File: config.mk
export PLATFORM = asap7
export DESIGN_NAME = rst_seq_ctrl
export DESIGN_NICKNAME = d
export VERILOG_FILES = /design/src/rtl/rst_seq_ctrl.sv
export SDC_FILE = /design/constraint.sdc
export NUM_CORES = 1
export LEC_CHECK = 0
export BUFFER_PORTS_ARGS = -buffer_cell BUFx2_ASAP7_75t_R
export CAP_MARGIN = 20
export CORE_ASPECT_RATIO = 1.2
export CORE_UTILIZATION = 35
export CORNER = BC
export CTS_CLUSTER_SIZE = 24
export DETAILED_ROUTE_END_ITERATION = 10
export SYNTH_ARGS = -nofsm -noshare
export SYNTH_HDL_FRONTEND = slang
export SYNTH_SLANG_ARGS = --single-unit
File: constraint.sdc
# times in ps, capacitances in fF
create_clock -name CLK -period 510 [get_ports CLK]
set_input_delay 25.5 -clock CLK [delete_from_list [all_inputs] [get_ports CLK]]
set_output_delay 25.5 -clock CLK [all_outputs]
set_load 2 [all_outputs]
File: src/rtl/rst_seq_ctrl.sv
// Reset sequencer: releases NUM_DOMAINS reset lines one by one, each gated by
// the previous domain's ack, with a watchdog that forces everything back into reset.
module rst_seq_ctrl #(
  parameter int NUM_DOMAINS = 4,
  parameter int DLY_W       = 8,
  parameter int HOLD_CYCLES = 16,
  parameter int TIMEOUT     = 255
) (
  input  logic                           CLK,
  input  logic                           RST,
  input  logic                           SW_RST_REQ,
  input  logic [DLY_W-1:0]               DLY_CFG,
  input  logic [NUM_DOMAINS-1:0]         ACK,
  output logic [NUM_DOMAINS-1:0]         RST_OUT,
  output logic                           SEQ_DONE,
  output logic                           SEQ_ERR,
  output logic [$clog2(NUM_DOMAINS)-1:0] CUR_STAGE
);

  localparam int STG_W  = $clog2(NUM_DOMAINS);
  localparam int HOLD_W = $clog2(HOLD_CYCLES + 1);
  localparam int TO_W   = $clog2(TIMEOUT + 1);
  localparam int CNT_A  = (DLY_W > HOLD_W) ? DLY_W : HOLD_W;
  // One counter serves hold, gap and ack-timeout, so it must fit the widest of the three.
  localparam int CNT_W  = (CNT_A > TO_W) ? CNT_A : TO_W;

  localparam logic [CNT_W-1:0] CNT_ONE   = CNT_W'(1);
  localparam logic [CNT_W-1:0] CNT_ZERO  = CNT_W'(0);
  localparam logic [CNT_W-1:0] HOLD_LAST = CNT_W'(HOLD_CYCLES - 1);
  localparam logic [CNT_W-1:0] TO_LAST   = CNT_W'(TIMEOUT - 1);
  localparam logic [STG_W-1:0] STG_ONE   = STG_W'(1);
  localparam logic [STG_W-1:0] STG_ZERO  = STG_W'(0);
  localparam logic [STG_W-1:0] STG_LAST  = STG_W'(NUM_DOMAINS - 1);

  localparam logic [2:0] ST_HOLD     = 3'd0;
  localparam logic [2:0] ST_GAP      = 3'd1;
  localparam logic [2:0] ST_WAIT_ACK = 3'd2;
  localparam logic [2:0] ST_RUN      = 3'd3;
  localparam logic [2:0] ST_FAULT    = 3'd4;

  logic [2:0]             state_r,   state_s;
  logic [CNT_W-1:0]       cnt_r,     cnt_s;
  logic [DLY_W-1:0]       dly_r,     dly_s;
  logic [NUM_DOMAINS-1:0] rst_out_r, rst_out_s;
  logic                   done_r,    done_s;
  logic                   err_r,     err_s;
  logic [STG_W-1:0]       stage_r,   stage_s;

  // Next-state and next-output computation for the sequencer FSM.
  always_comb begin
    state_s   = state_r;
    cnt_s     = cnt_r;
    dly_s     = dly_r;
    rst_out_s = rst_out_r;
    done_s    = done_r;
    err_s     = err_r;
    stage_s   = stage_r;
    if (SW_RST_REQ) begin
      state_s   = ST_HOLD;
      cnt_s     = CNT_ZERO;
      rst_out_s = {NUM_DOMAINS{1'b1}};
      done_s    = 1'b0;
      err_s     = 1'b0;
      stage_s   = STG_ZERO;
    end else begin
      case (state_r)
        ST_HOLD: begin
          rst_out_s = {NUM_DOMAINS{1'b1}};
          done_s    = 1'b0;
          if (cnt_r == HOLD_LAST) begin
            dly_s   = DLY_CFG;
            stage_s = STG_ZERO;
            cnt_s   = CNT_ZERO;
            state_s = ST_GAP;
          end else begin
            cnt_s = cnt_r + CNT_ONE;
          end
        end
        ST_GAP: begin
          if (cnt_r == CNT_W'(dly_r)) begin
            rst_out_s[stage_r] = 1'b0;
            cnt_s              = CNT_ZERO;
            state_s            = ST_WAIT_ACK;
          end else begin
            cnt_s = cnt_r + CNT_ONE;
          end
        end
        ST_WAIT_ACK: begin
          if (ACK[stage_r]) begin
            cnt_s = CNT_ZERO;
            if (stage_r == STG_LAST) begin
              state_s = ST_RUN;
              done_s  = 1'b1;
            end else begin
              stage_s = stage_r + STG_ONE;
              state_s = ST_GAP;
            end
          end else if (cnt_r == TO_LAST) begin
            rst_out_s = {NUM_DOMAINS{1'b1}};
            err_s     = 1'b1;
            cnt_s     = CNT_ZERO;
            state_s   = ST_FAULT;
          end else begin
            cnt_s = cnt_r + CNT_ONE;
          end
        end
        ST_RUN: begin
          rst_out_s = {NUM_DOMAINS{1'b0}};
          done_s    = 1'b1;
        end
        ST_FAULT: begin
          rst_out_s = {NUM_DOMAINS{1'b1}};
          done_s    = 1'b0;
          err_s     = 1'b1;
        end
        default: begin
          // An illegal encoding restarts the sequence from a fully-reset state.
          state_s   = ST_HOLD;
          cnt_s     = CNT_ZERO;
          rst_out_s = {NUM_DOMAINS{1'b1}};
          done_s    = 1'b0;
          err_s     = 1'b0;
          stage_s   = STG_ZERO;
        end
      endcase
    end
  end

  // State and output registers with asynchronous reset.
  always_ff @(posedge CLK or posedge RST) begin
    if (RST) begin
      state_r   <= ST_HOLD;
      cnt_r     <= CNT_ZERO;
      dly_r     <= {DLY_W{1'b0}};
      rst_out_r <= {NUM_DOMAINS{1'b1}};
      done_r    <= 1'b0;
      err_r     <= 1'b0;
      stage_r   <= STG_ZERO;
    end else begin
      state_r   <= state_s;
      cnt_r     <= cnt_s;
      dly_r     <= dly_s;
      rst_out_r <= rst_out_s;
      done_r    <= done_s;
      err_r     <= err_s;
      stage_r   <= stage_s;
    end
  end

  assign RST_OUT   = rst_out_r;
  assign SEQ_DONE  = done_r;
  assign SEQ_ERR   = err_r;
  assign CUR_STAGE = stage_r;

endmodule

==> impl_summary.txt, run 1 <==
----------------------------------------------------
[Power]
  IR drop worst, VDD ... 0.00169 V
  Total power per unit cell area ... 8960 nW/um^2
  Leakage power total ... 14.3 nW

[STA]
  Worst-margin pin slew ... 187 ps
  Unrepaired setup endpoints after global routing ... no
  Final Hold Violating Endpoints ... 0
  Fraction of the cycle the final worst path needs ... 46.3%
  Crit path time final ... 236 ps
  Fmax ... 4230 MHz
  Number of max-slew violations in the final report ... 0
  Minimum setup slack in the final design ... 274 ps
  Worst clock skew on the final layout ... 4.21 ps
  Rel. slew slack ... 41.4%
  Total negative slack ... 0 ps
  Final count of negative-setup-slack endpoints ... 0

[Detailed routing]
  M3 Routed Length ... 220 um
  Remaining DRCs ... 0
  Drt pass-1 iters ... 2
  Top Metal Used ... M5
  Detailed-routing wirelength on M2 ... 171 um
  Via count ... 1,666
  Post-detailed-routing wire length ... 428 um
  DRT antenna net count ... 0
  DRT iter0 DRCs ... 33
  Routed via count divided by cell count ... 5.80
  Routed length on M4 ... 22 um
  Routed wirelength normalized by instance count ... 1.49 um

[Setup path]
  Worst EP required ... 536 ps
  Highest fanout seen on the critical path ... 16
  Cell seen most often among critical-path stages ... OR3x1
  Cells along the critical path ... INVx1 > OR3x1 > OR3x1 > NAND2x1 > OA21x2
  Longest individual stage delay on the worst path ... 67 ps
  Worst Setup Start Kind ... flop
  Critical path arrival ... 262 ps
  Nature of the critical path endpoint ... flop
  Start-to-end type of the worst setup path ... flop to flop
  Master of the slowest instance on the critical path ... DFFASRHQNx1

[Placement]
  Number of buffer cells added on primary ports ... 22
  Minimum setup slack after placement ... 280 ps
  HPWL Detailed ... 329 um
  Placed cell count ... 275
  Routability cong. ... 0.550

[Floorplanning]
  Total number of placement rows ... 33
  Y dimension of the die ... 11.1 um
  Core Region ... 67.4 um^2
  Starting utilization of the core area ... 35.9%
  Die footprint ... 106 um^2
  Die boundary width ... 9.59 um
  Top Ports ... 23

[Synth]
  Largest area contributor in the synthesized netlist ... DFFASRHQNx1
  Register bit count reported by yosys ... 27
  Simple-gate share of the synthesized area ... 22.9%
  XOR/XNOR share of the synthesized area ... 7.30%
  Synth warn ... 1
  Yosys top cell area share ... 42.3%
  Cell types occupying the most area after synthesis ... DFFASRHQNx1 42%, OA21x2 7.2%, XOR2x2 6.6%
  Most frequent cell after synthesis ... DFFASRHQNx1
  Avg Inst Size Synth ... 0.142 um^2
  Cell area after technology mapping ... 24.2 um^2
  Largest family of logic cells by synthesized area ... simple AND/OR/NAND/NOR gates
  Complex-gate fraction of the synthesized area ... 20.3%
  Post-synthesis share of cell area spent on full adders, half adders and majority gates ... 0%
  Commonest register cell after synthesis ... DFFASRHQNx1
  Post-synthesis cell type count ... 29
  Ranking of synthesized cells by instance count ... 27 x DFFASRHQNx1, 17 x INVx1, 17 x OA21x2
  Cells after Synth ... 170
  Async S/R FF share, synth ... 100%
  Part of the Yosys area used for sequential elements ... 42.3%

[GRT]
  First-pass GRT wire length ... 712 um
  GR Util All Layers ... 5.28%
  Via count of the first global-routing pass ... 1,551
  Largest net degree at the start of global routing ... 28
  Remaining global-route overflow ... 0

[Clocking]
  Post-cts sizing count ... 0
  Clock Sinks ... 27
  Inserted Clock Buffers ... 3
  Maximum clock insertion buffer count ... 2
  Total number of H-tree levels ... 1
  TritonCTS clock tree ... done
  Number of hold buffers added after CTS ... 8
  CTS root buffer ... BUFx2
  Latest clock arrival within the worst-skew pair ... 39 ps
  Total setup buffers inserted after CTS ... 0
  Clock transition at the register clock pins on the worst setup and hold paths after CTS ... 34 ps

[Run]
  Maximum Capacitance Violations ... 0

[Min path]
  HP Class ... input port to flop

[Layout]
  Synthesis-to-layout area growth ... 19.2%
  Diode insertion count for antenna repair ... 0
  Share of cells above drive strength 1 ... 36.7%
  Count of placed standard cells in the final layout, fillers left out ... 287
  Number of nets in the finished design ... 237
  Count of filler cells inserted in the layout ... 346

[Run status]
  Run status ... finished, final reports clean

----------------------------------------------------
[final cells by class]
| cell class | count | area (um^2) | area share [%] |
|---|---|---|---|
| clock buffers | 4 | 0.292 | 1.01 |
| inverters | 18 | 0.802 | 2.78 |
| multi-input cells | 115 | 12.2 | 42.3 |
| flip-flops and latches | 27 | 10.2 | 35.5 |
| well taps | 66 | 1.92 | 6.68 |
| tie cells | 27 | 1.18 | 4.10 |
| repair buffers | 30 | 2.19 | 7.59 |
[path summary, 6_finish.rpt]
path	start	endpoint	slack [ps]	cells past startpoint
worst max-delay path	state_r[2]	dly_r[7]	274	5
worst min-delay path	DLY_CFG[1]	dly_r[1]	10	3
worst max register to register	state_r[2]	dly_r[7]	274	5
worst min register to register	RST_OUT[3]	RST_OUT[3]	38	1
max in group asynchronous	RST	RST_OUT[0]	425	2
min in group asynchronous	RST	dly_r[1]	21	2
[through the flow]
stage                     utilization [%]  total power [mW]  hold WS [ps]  instance area (um^2)
after floorplan                         -             0.212          30.4                  25.3
after global placement               41.5             0.224          38.2                  27.9
after detailed placement             41.5             0.224          38.4                  27.9
after CTS                            42.8             0.260          9.15                  28.8
after global routing                 42.8             0.268          8.22                  28.8
final                                42.8             0.258          9.53                  28.8
[cell usage in the layout (no fill, tap or decap), drive strengths merged]
cell type	Yosys	layout
OA211	4	4
AND3	10	10
OA21	17	17
NAND2	14	14
AOI211	1	1
AOI22	1	1
BUF	9	34
OR3	8	8
XOR2	10	10
AO221	1	1
OAI21	7	7
OR2	5	5
DFFASRHQN	27	27
XNOR2	1	1
OA31	1	1
AO21	8	8
OAI22	1	1
AND4	4	4
OR4	5	5
AND2	8	8
AO32	3	3
NAND3	1	1
INV	18	18
TIEHI	1	27
NOR2	4	4
NOR3	1	1
[report_power, final]
part	internal (mW)	total, mW	leakage (nW)	switching [mW]
Combinational	0.0608	0.120	11.0	0.0588
Sequential	0.0822	0.103	3.05	0.0212
Clock	0.0106	0.0351	0.174	0.0245
[cell families (layout without fill, tap and decap cells)]
logic type	after synthesis	in the layout
AO/OA/AOI/OAI	44	44
buffers and inverters	27	52
AND/OR/NAND/NOR	60	60
XOR/XNOR	11	11
flip-flops	27	27
other	1	27
[per-layer routing]
layer | global-route usage (%) | vias up
M7 | 0 | -
M6 | 0 | 0
M5 | 1.91 | 0
M4 | 1.31 | 13
M3 | 10.9 | 48
M2 | 11.6 | 951
M1 | - | 654
[worst max-delay path: cells and delay by family, from the launching register on]
kind / cells / cell delay, ps
AND/OR/NAND/NOR: 3 / 112
flip-flops: 1 / 67
AO/OA/AOI/OAI: 1 / 18
buffers and inverters: 1 / 20
[state kept, by name (all words and copies together) (netlist names)]
signal and cells:
RST_OUT 4, SEQ_DONE 1, cnt_r 8, SEQ_ERR 1, state_r 3, CUR_STAGE 2, dly_r 8
No activity file was read; power rests on OpenSTA's default activity.
==> inputs of run 2 (changes only) <==
--- a/config.mk
+++ b/config.mk
@@ -5,6 +5,7 @@
 export SDC_FILE = /design/constraint.sdc
 export NUM_CORES = 1
 export LEC_CHECK = 0
+export ABC_AREA = 1
 export BUFFER_PORTS_ARGS = -buffer_cell BUFx2_ASAP7_75t_R
 export CAP_MARGIN = 20
 export CORE_ASPECT_RATIO = 1.2
==> constraint.sdc (replaced) <==
# times in ps, capacitances in fF
create_clock -name CLK -period 240 [get_ports CLK]
set_input_delay 12 -clock CLK [delete_from_list [all_inputs] [get_ports CLK]]
set_output_delay 12 -clock CLK [all_outputs]
set_load 2 [all_outputs]
==> run 2 against run 1 <==
Net effect: critical endpoint is now cnt_r[5]; hold slack got worse by 3.9 ps; cell count grew 31%; total power rose to 2.8 times the previous value.
==> impl_summary.txt, run 2 <==
----------------------------------------------------
[Setup path]
  Master of the slowest instance on the critical path ... DFFASRHQNx1
  Cell count along the critical path ... 9 (+4)
  Number of buffers and inverters on the critical path ... 2 (+1)
  Highest fanout seen on the critical path ... 6 (-10)
  Cells along the critical path ... INVx4 > NAND2x2 > NOR2x2 > NAND2x2 > INVx3 > OAI21x1 > NAND2x2 > NOR2x2 > NOR2x2
  Nature of the critical path endpoint ... flop
  Worst Setup Start Kind ... flop
  Start-to-end type of the worst setup path ... flop to flop
  Critical path arrival ... 246 ps (-17 ps)
  Longest individual stage delay on the worst path ... 68 ps (about the same)
  Crit-path leading delay family ... simple AND/OR/NAND/NOR gates
  Worst EP required ... 265 ps (-271 ps)
  Crit Reg-Reg Startpoint ... state_r[0]
  Capturing point of the worst reg2reg path ... cnt_r[5]
  Count of cells along the worst register-to-register path ... 9 (+4)
  R2R Setup Slk ... 20 ps (-254 ps)

[STA]
  Worst-margin pin slew ... 71.5 ps (-116 ps)
  Fmax ... 4540 MHz (+7.3%)
  Crit path time final ... 220 ps (-16.0 ps)
  Final Hold Violating Endpoints ... 0 (unchanged)
  Unrepaired setup endpoints after global routing ... no
  Worst clock skew on the final layout ... 4.08 ps (-0.129 ps)
  Rel. slew slack ... 77.6% (+36 points)
  Final count of negative-setup-slack endpoints ... 0 (unchanged)
  Total negative slack ... 0 ps (unchanged)
  Number of max-slew violations in the final report ... 0 (unchanged)
  Fraction of the cycle the final worst path needs ... 91.7% (+45 points)
  Hold Slack ... 5.65 ps (-3.87 ps)

[Synth]
  Cell area after technology mapping ... 31.4 um^2 (+30%)
  Ranking of synthesized cells by instance count ... 35 x NAND2x1, 29 x NOR2x1, 27 x DFFASRHQNx1
  Part of the Yosys area used for sequential elements ... 32.6% (-9.7 points)
  Commonest register cell after synthesis ... DFFASRHQNx1
  Synth warn ... 1 (unchanged)
  Async S/R FF share, synth ... 100% (unchanged)
  Register bit count reported by yosys ... 27 (unchanged)
  Avg Inst Size Synth ... 0.135 um^2 (-4.9%)
  Yosys top cell area share ... 32.6% (-9.7 points)
  Cells after Synth ... 232 (+36%)
  Most frequent cell after synthesis ... NAND2x1
  Cell types occupying the most area after synthesis ... DFFASRHQNx1 33%, NAND2x1 9.8%, NOR2x1 8.1%
  Post-synthesis cell type count ... 28 (-3.4%)
  Largest area contributor in the synthesized netlist ... DFFASRHQNx1

[Floorplanning]
  Die footprint ... 132 um^2 (+24%)
  Top Ports ... 23 (unchanged)
  Die boundary width ... 10.6 um (+11%)
  Y dimension of the die ... 12.4 um (+11%)
  Starting utilization of the core area ... 35.6% (-0.27 points)
  Core Region ... 88.1 um^2 (+31%)
  Total number of placement rows ... 38 (+15%)

[Clocking]
  Inserted Clock Buffers ... 3 (unchanged)
  CTS root buffer ... BUFx2
  Maximum clock insertion buffer count ... 2 (unchanged)
  Total setup buffers inserted after CTS ... 0 (unchanged)
  Clock transition at the register clock pins on the worst setup and hold paths after CTS ... 35 ps (about the same)
  Post-cts sizing count ... 0 (unchanged)
  Total number of H-tree levels ... 1 (unchanged)
  Clock Sinks ... 27 (unchanged)
  Latest clock arrival within the worst-skew pair ... 39 ps (about the same)
  Number of hold buffers added after CTS ... 20 (+12)
  TritonCTS clock tree ... done

[Layout]
  Share of cells above drive strength 1 ... 37.7% (+1.0 points)
  Diode insertion count for antenna repair ... 0 (unchanged)
  Count of filler cells inserted in the layout ... 470 (+36%)
  Number of nets in the finished design ... 316 (+33%)
  Synthesis-to-layout area growth ... 19.5%
  Most frequent cells in the layout ... 46 x BUFx2, 35 x NAND2x1, 29 x NOR2x1, 27 x DFFASRHQNx1, 27 x TIEHIx1
  Leading cell type in the layout, fill and taps excluded ... BUFx2
  Sequential cell area ... 10.2 um^2 (unchanged)
  Total non-filler cell area in the finished layout ... 37.5 um^2 (+30%)
  Area of the multi-input gates ... 18.7 um^2 (+54%)

[Detailed routing]
  Post-detailed-routing wire length ... 508 um (+19%)
  Drt pass-1 iters ... 3 (+1)
  DRT antenna net count ... 0 (unchanged)
  Via count ... 2,002 (+20%)
  Remaining DRCs ... 0 (unchanged)
  DRT iter0 DRCs ... 11 (-67%)
  Routed wirelength normalized by instance count ... 1.35 um (-9.4%)
  Routed via count divided by cell count ... 5.32 (-8.3%)

[Placement]
  Number of buffer cells added on primary ports ... 22 (unchanged)
  HPWL Detailed ... 412 um (+25%)
  Post-place instance area ... 35.8 um^2 (+28%)
  Routability cong. ... 0.555 (+0.80%)

[Min path]
  Worst min-delay path endpoint ... dly_r[1]
  HP Class ... input port to flop
  Startpoint of the most critical hold path ... DLY_CFG[1]
  Number of stages on the worst hold path ... 4 (+1)

[GRT]
  Remaining global-route overflow ... 0 (unchanged)
  Via count of the first global-routing pass ... 1,983 (+28%)
  First-pass GRT wire length ... 874 um (+23%)
  Largest net degree at the start of global routing ... 19 (-32%)
  GR Util All Layers ... 5.07% (-0.21 points)

[Power]
  Design internal power ... 0.372 mW (+140%)
  Reg power frac ... 30.5% (-9.6 points)
  Net switching power of the design ... 0.350 mW (+230%)
  Switching share of power ... 48.5% (+8.0 points)
  Combinational power share ... 59.1% (+13 points)
  Leakage power total ... 20.5 nW (+44%)
  Clock Power Share ... 10.4% (-3.2 points)
  Total power per unit cell area ... 19,200 nW/um^2 (+110%)
  IR drop worst, VDD ... 0.00381 V (+130%)

[Run]
  Maximum Capacitance Violations ... 0 (unchanged)

[Run status]
  Run status ... finished, final reports clean

----------------------------------------------------
run 2: cell types whose count changed after synthesis, sizes merged, moves of 8 or more:
cell   before  now
NOR2        4   39
NAND2      14   40
AO21        8   19
INV        18   29
OAI21       7   17
OA21       17    8
OR3         8    0
XNOR2       1    9
run 2: power by group through the flow:
stage	Combinational, mW	Sequential (mW)	Clock (mW)
finish	0.426	0.220	0.0752
global route	0.447	0.223	0.0823
CTS	0.429	0.220	0.0774
detailed placement	0.421	0.225	0
global placement	0.420	0.224	0
floorplan	0.388	0.213	0
run 2: worst max-delay path by stage:
stage	end	from	slack (ps)
floorplan	cnt_r[1]	state_r[0]	43
global placement	cnt_r[5]	state_r[0]	27
detailed placement	cnt_r[5]	state_r[0]	27
CTS	cnt_r[5]	state_r[0]	21
global route	cnt_r[5]	state_r[0]	12
finish	cnt_r[5]	state_r[0]	20
run 2: area by class of cell:
class | instances | area share (%)
inverters | 29 | 4.28
tie cells | 27 | 3.15
repair buffers | 44 | 8.63
well taps | 76 | 5.91
clock buffers | 4 | 0.778
multi-input cells | 169 | 50.0
flip-flops and latches | 27 | 27.3
run 2: logic make-up after synthesis:
logic type      synth area share [%]
other cells                    0.139
xor+xnor                        10.2
buf+inv                         7.53
simple gates                    31.5
flops                           32.6
compound gates                  18.0
run 2: layer usage:
layer | track usage, % | routed length (um) | vias up
M7 | 0 | 0 | -
M6 | 0 | 0 | 0
M5 | 0.862 | 6 | 0
M4 | 1.24 | 28 | 8
M3 | 11.4 | 273 | 57
M2 | 10.9 | 200 | 1107
M1 | - | - | 830
run 2: metrics by stage:
stage | setup slack [ps] | power, mW | std cells | util (%)
2_1_floorplan | 42.7 | 0.601 | 258 | -
3_3_place_gp | 26.5 | 0.644 | 352 | 40.6
3_5_place_dp | 26.8 | 0.646 | 352 | 40.6
4_1_cts | 20.5 | 0.727 | 376 | 42.6
5_1_grt | 11.7 | 0.752 | 376 | 42.6
6_report | 19.8 | 0.722 | 376 | 42.6
run 2: worst register-to-register path, delay by kind of cell (launching register included):
family	cells	stage delay, ps
buffers and inverters	2	25
and+or+nand+nor	6	93
DFF	1	68
AOI/OAI and AO/OA	1	22
==> inputs of run 3 (changes only) <==
--- a/config.mk
+++ b/config.mk
@@ -9,6 +9,7 @@
 export BUFFER_PORTS_ARGS = -buffer_cell BUFx2_ASAP7_75t_R
 export CAP_MARGIN = 20
 export CORE_ASPECT_RATIO = 1.2
+export CORE_MARGIN = 1.2
 export CORE_UTILIZATION = 35
 export CORNER = BC
 export CTS_CLUSTER_SIZE = 24
==> constraint.sdc (replaced) <==
# times in ps, capacitances in fF
create_clock -name CLK -period 220 [get_ports CLK]
set_input_delay 11 -clock CLK [delete_from_list [all_inputs] [get_ports CLK]]
set_output_delay 11 -clock CLK [all_outputs]
set_load 2 [all_outputs]
==> run 3 against run 2 <==
Net effect: maximum frequency is 6.5% higher; global-route usage down 0.50 points; sequential share of layout area fell by 0.26 points; combinational power rose by 15%; largest power group unchanged; critical path type unchanged; cell area rose by 0.97%; core utilization grew 1.6 points; sequential cell count unchanged.
==> impl_summary.txt, run 3 (synthesis results as in run 2) <==
----------------------------------------------------
[Clocking]
  CTS root buffer ... BUFx2
  Latest clock arrival within the worst-skew pair ... 38 ps (about the same)
  Post-cts sizing count ... 0 (unchanged)
  TritonCTS clock tree ... done
  Inserted Clock Buffers ... 3 (unchanged)
  Total number of H-tree levels ... 1 (unchanged)
  Clock transition at the register clock pins on the worst setup and hold paths after CTS ... 34 ps (about the same)
  Clock Sinks ... 27 (unchanged)
  Maximum clock insertion buffer count ... 2 (unchanged)

[Detailed routing]
  DRT iter0 DRCs ... 31 (+20)
  Post-detailed-routing wire length ... 505 um (-0.59%)
  M3 Routed Length ... 263 um (-3.7%)
  Routed via count divided by cell count ... 5.32 (about the same)
  Routed wirelength normalized by instance count ... 1.34 um (-1.1%)
  Via count ... 2,011 (+0.45%)
  Routed length on M4 ... 31 um (+11%)
  Remaining DRCs ... 0 (unchanged)
  Drt pass-1 iters ... 2 (-1)
  Detailed-routing wirelength on M2 ... 203 um (+1.5%)
  DRT antenna net count ... 0 (unchanged)

[STA]
  Unrepaired setup endpoints after global routing ... no
  Worst-margin pin slew ... 119 ps (+47.1 ps)
  Total negative slack ... 0 ps (unchanged)
  Final Hold Violating Endpoints ... 0 (unchanged)
  Minimum setup slack in the final design ... 13.4 ps (-6.48 ps)
  Fmax ... 4840 MHz (+6.5%)
  Number of max-slew violations in the final report ... 0 (unchanged)
  Rel. slew slack ... 62.9% (-15 points)
  Worst clock skew on the final layout ... 3.65 ps (-0.435 ps)
  Crit path time final ... 207 ps (-13.5 ps)
  Fraction of the cycle the final worst path needs ... 93.9% (+2.2 points)
  Final count of negative-setup-slack endpoints ... 0 (unchanged)

[Layout]
  Leading cell type in the layout, fill and taps excluded ... BUFx2
  Final core utilization ... 44.1% (+1.6 points)
  Diode insertion count for antenna repair ... 0 (unchanged)
  Number of nets in the finished design ... 320 (+1.3%)
  Most frequent cells in the layout ... 45 x BUFx2, 35 x NAND2x1, 29 x NOR2x1, 27 x DFFASRHQNx1, 27 x TIEHIx1
  Synthesis-to-layout area growth ... 20.7%
  Share of cells above drive strength 1 ... 38.5% (+0.82 points)

[Floorplanning]
  Starting utilization of the core area ... 36.6% (+0.96 points)
  Core Region ... 85.8 um^2 (-2.6%)
  Total number of placement rows ... 37 (-2.6%)
  Y dimension of the die ... 12.8 um (+3.2%)
  Die boundary width ... 11.0 um (+3.8%)
  Top Ports ... 23 (unchanged)
  Die footprint ... 141 um^2 (+7.1%)

[Run]
  Maximum Capacitance Violations ... 0 (unchanged)

[Setup path]
  Highest fanout seen on the critical path ... 5 (-1)
  R2R Setup Slk ... 13 ps (-6 ps)
  Critical Path Source ... cnt_r[0]
  Nature of the critical path endpoint ... flop
  Capturing point of the worst reg2reg path ... cnt_r[5]
  Crit Reg-Reg Startpoint ... cnt_r[0]
  Start-to-end type of the worst setup path ... flop to flop
  Worst EP required ... 245 ps (-20 ps)
  Critical path arrival ... 232 ps (-13 ps)
  Count of cells along the worst register-to-register path ... 9 (unchanged)
  Worst Setup Start Kind ... flop

[Min path]
  Worst min-delay path endpoint ... dly_r[7]
  Startpoint of the most critical hold path ... DLY_CFG[7]
  Number of stages on the worst hold path ... 4 (unchanged)
  HP Class ... input port to flop

[Placement]
  Routability cong. ... 0.561 (+1.1%)
  HPWL Detailed ... 412 um (+0.15%)
  Minimum setup slack after placement ... 9.49 ps (-17.3 ps)
  Number of buffer cells added on primary ports ... 22 (unchanged)

[Run status]
  Run status ... finished, final reports clean

[Power]
  Total power per unit cell area ... 21,200 nW/um^2 (+10%)
  Leakage power total ... 21.2 nW (+3.2%)
  Post-layout total power ... 0.803 mW (+11%)
  IR drop worst, VDD ... 0.00466 V (+23%)

[GRT]
  Via count of the first global-routing pass ... 1,977 (-0.30%)
  Largest net degree at the start of global routing ... 19 (unchanged)
  First-pass GRT wire length ... 866 um (-0.92%)
  Remaining global-route overflow ... 0 (unchanged)
  GR Util All Layers ... 4.57% (-0.50 points)

----------------------------------------------------
[run 3: changes by cell type in the layout (fill, tap and decap cells not counted), sizes merged]
cell / previous run / this run
BUF: 48 / 52
[run 3: worst max-delay path by stage]
stage,end,slack [ps],cells past startpoint
after floorplan,cnt_r[1],23,9
after global placement,cnt_r[1],14,9
after detailed placement,cnt_r[5],9,9
after CTS,cnt_r[5],6,9
after global routing,cnt_r[5],4,9
final,cnt_r[5],13,9
[run 3: final cells by class]
class | instances | area [um^2]
fill | 460 | 47.9
multi-input combinational | 169 | 18.7
sequential | 27 | 10.2
timing repair buffer | 48 | 3.66
tap | 74 | 2.16
inverter | 29 | 1.60
tie | 27 | 1.18
clock buffer | 4 | 0.292
[run 3: through the flow]
stage | hold slack (ps) | std cells | instance area [um^2]
after floorplan | 13.9 | 258 | 32.5
after global placement | 25.7 | 353 | 36.0
after detailed placement | 25.8 | 353 | 36.0
after CTS | 4.62 | 376 | 37.6
after global routing | 3.14 | 378 | 37.9
final | 4.64 | 378 | 37.9
[run 3: routing by layer]
metal / share of wire, % / GRT usage (%) / vias to the layer above
M5: 1.2 / 0.812 / 2
M6: 0 / 0 / 0
M7: 0 / 0 / -
M3: 52 / 10.1 / 51
M4: 6.1 / 1.24 / 7
M2: 40 / 9.89 / 1113
M1: - / - / 838
[run 3: power breakdown]
part / total (mW) / switching (mW) / internal (mW)
logic: 0.490 / 0.284 / 0.205
clock network: 0.0810 / 0.0565 / 0.0245
registers: 0.232 / 0.0415 / 0.191
[run 3: worst max-delay path, stage by stage, from the launching register on]
cell and delay, ps:
DFFASRHQNx1 60, INVx1 23, NOR2x1 12, NAND2x1 15, NOR2x1 14, INVx2 13
NAND3x2 16, INVx4 11, NOR2x2 18, NOR2x2 9
[run 3: what timing repair did]
action / in CTS / in global routing
setup buffers: 0 / 2
hold endpoints to repair: 23 / 0
hold buffers: 19 / 0
endpoints found under the setup margin: 0 / 4
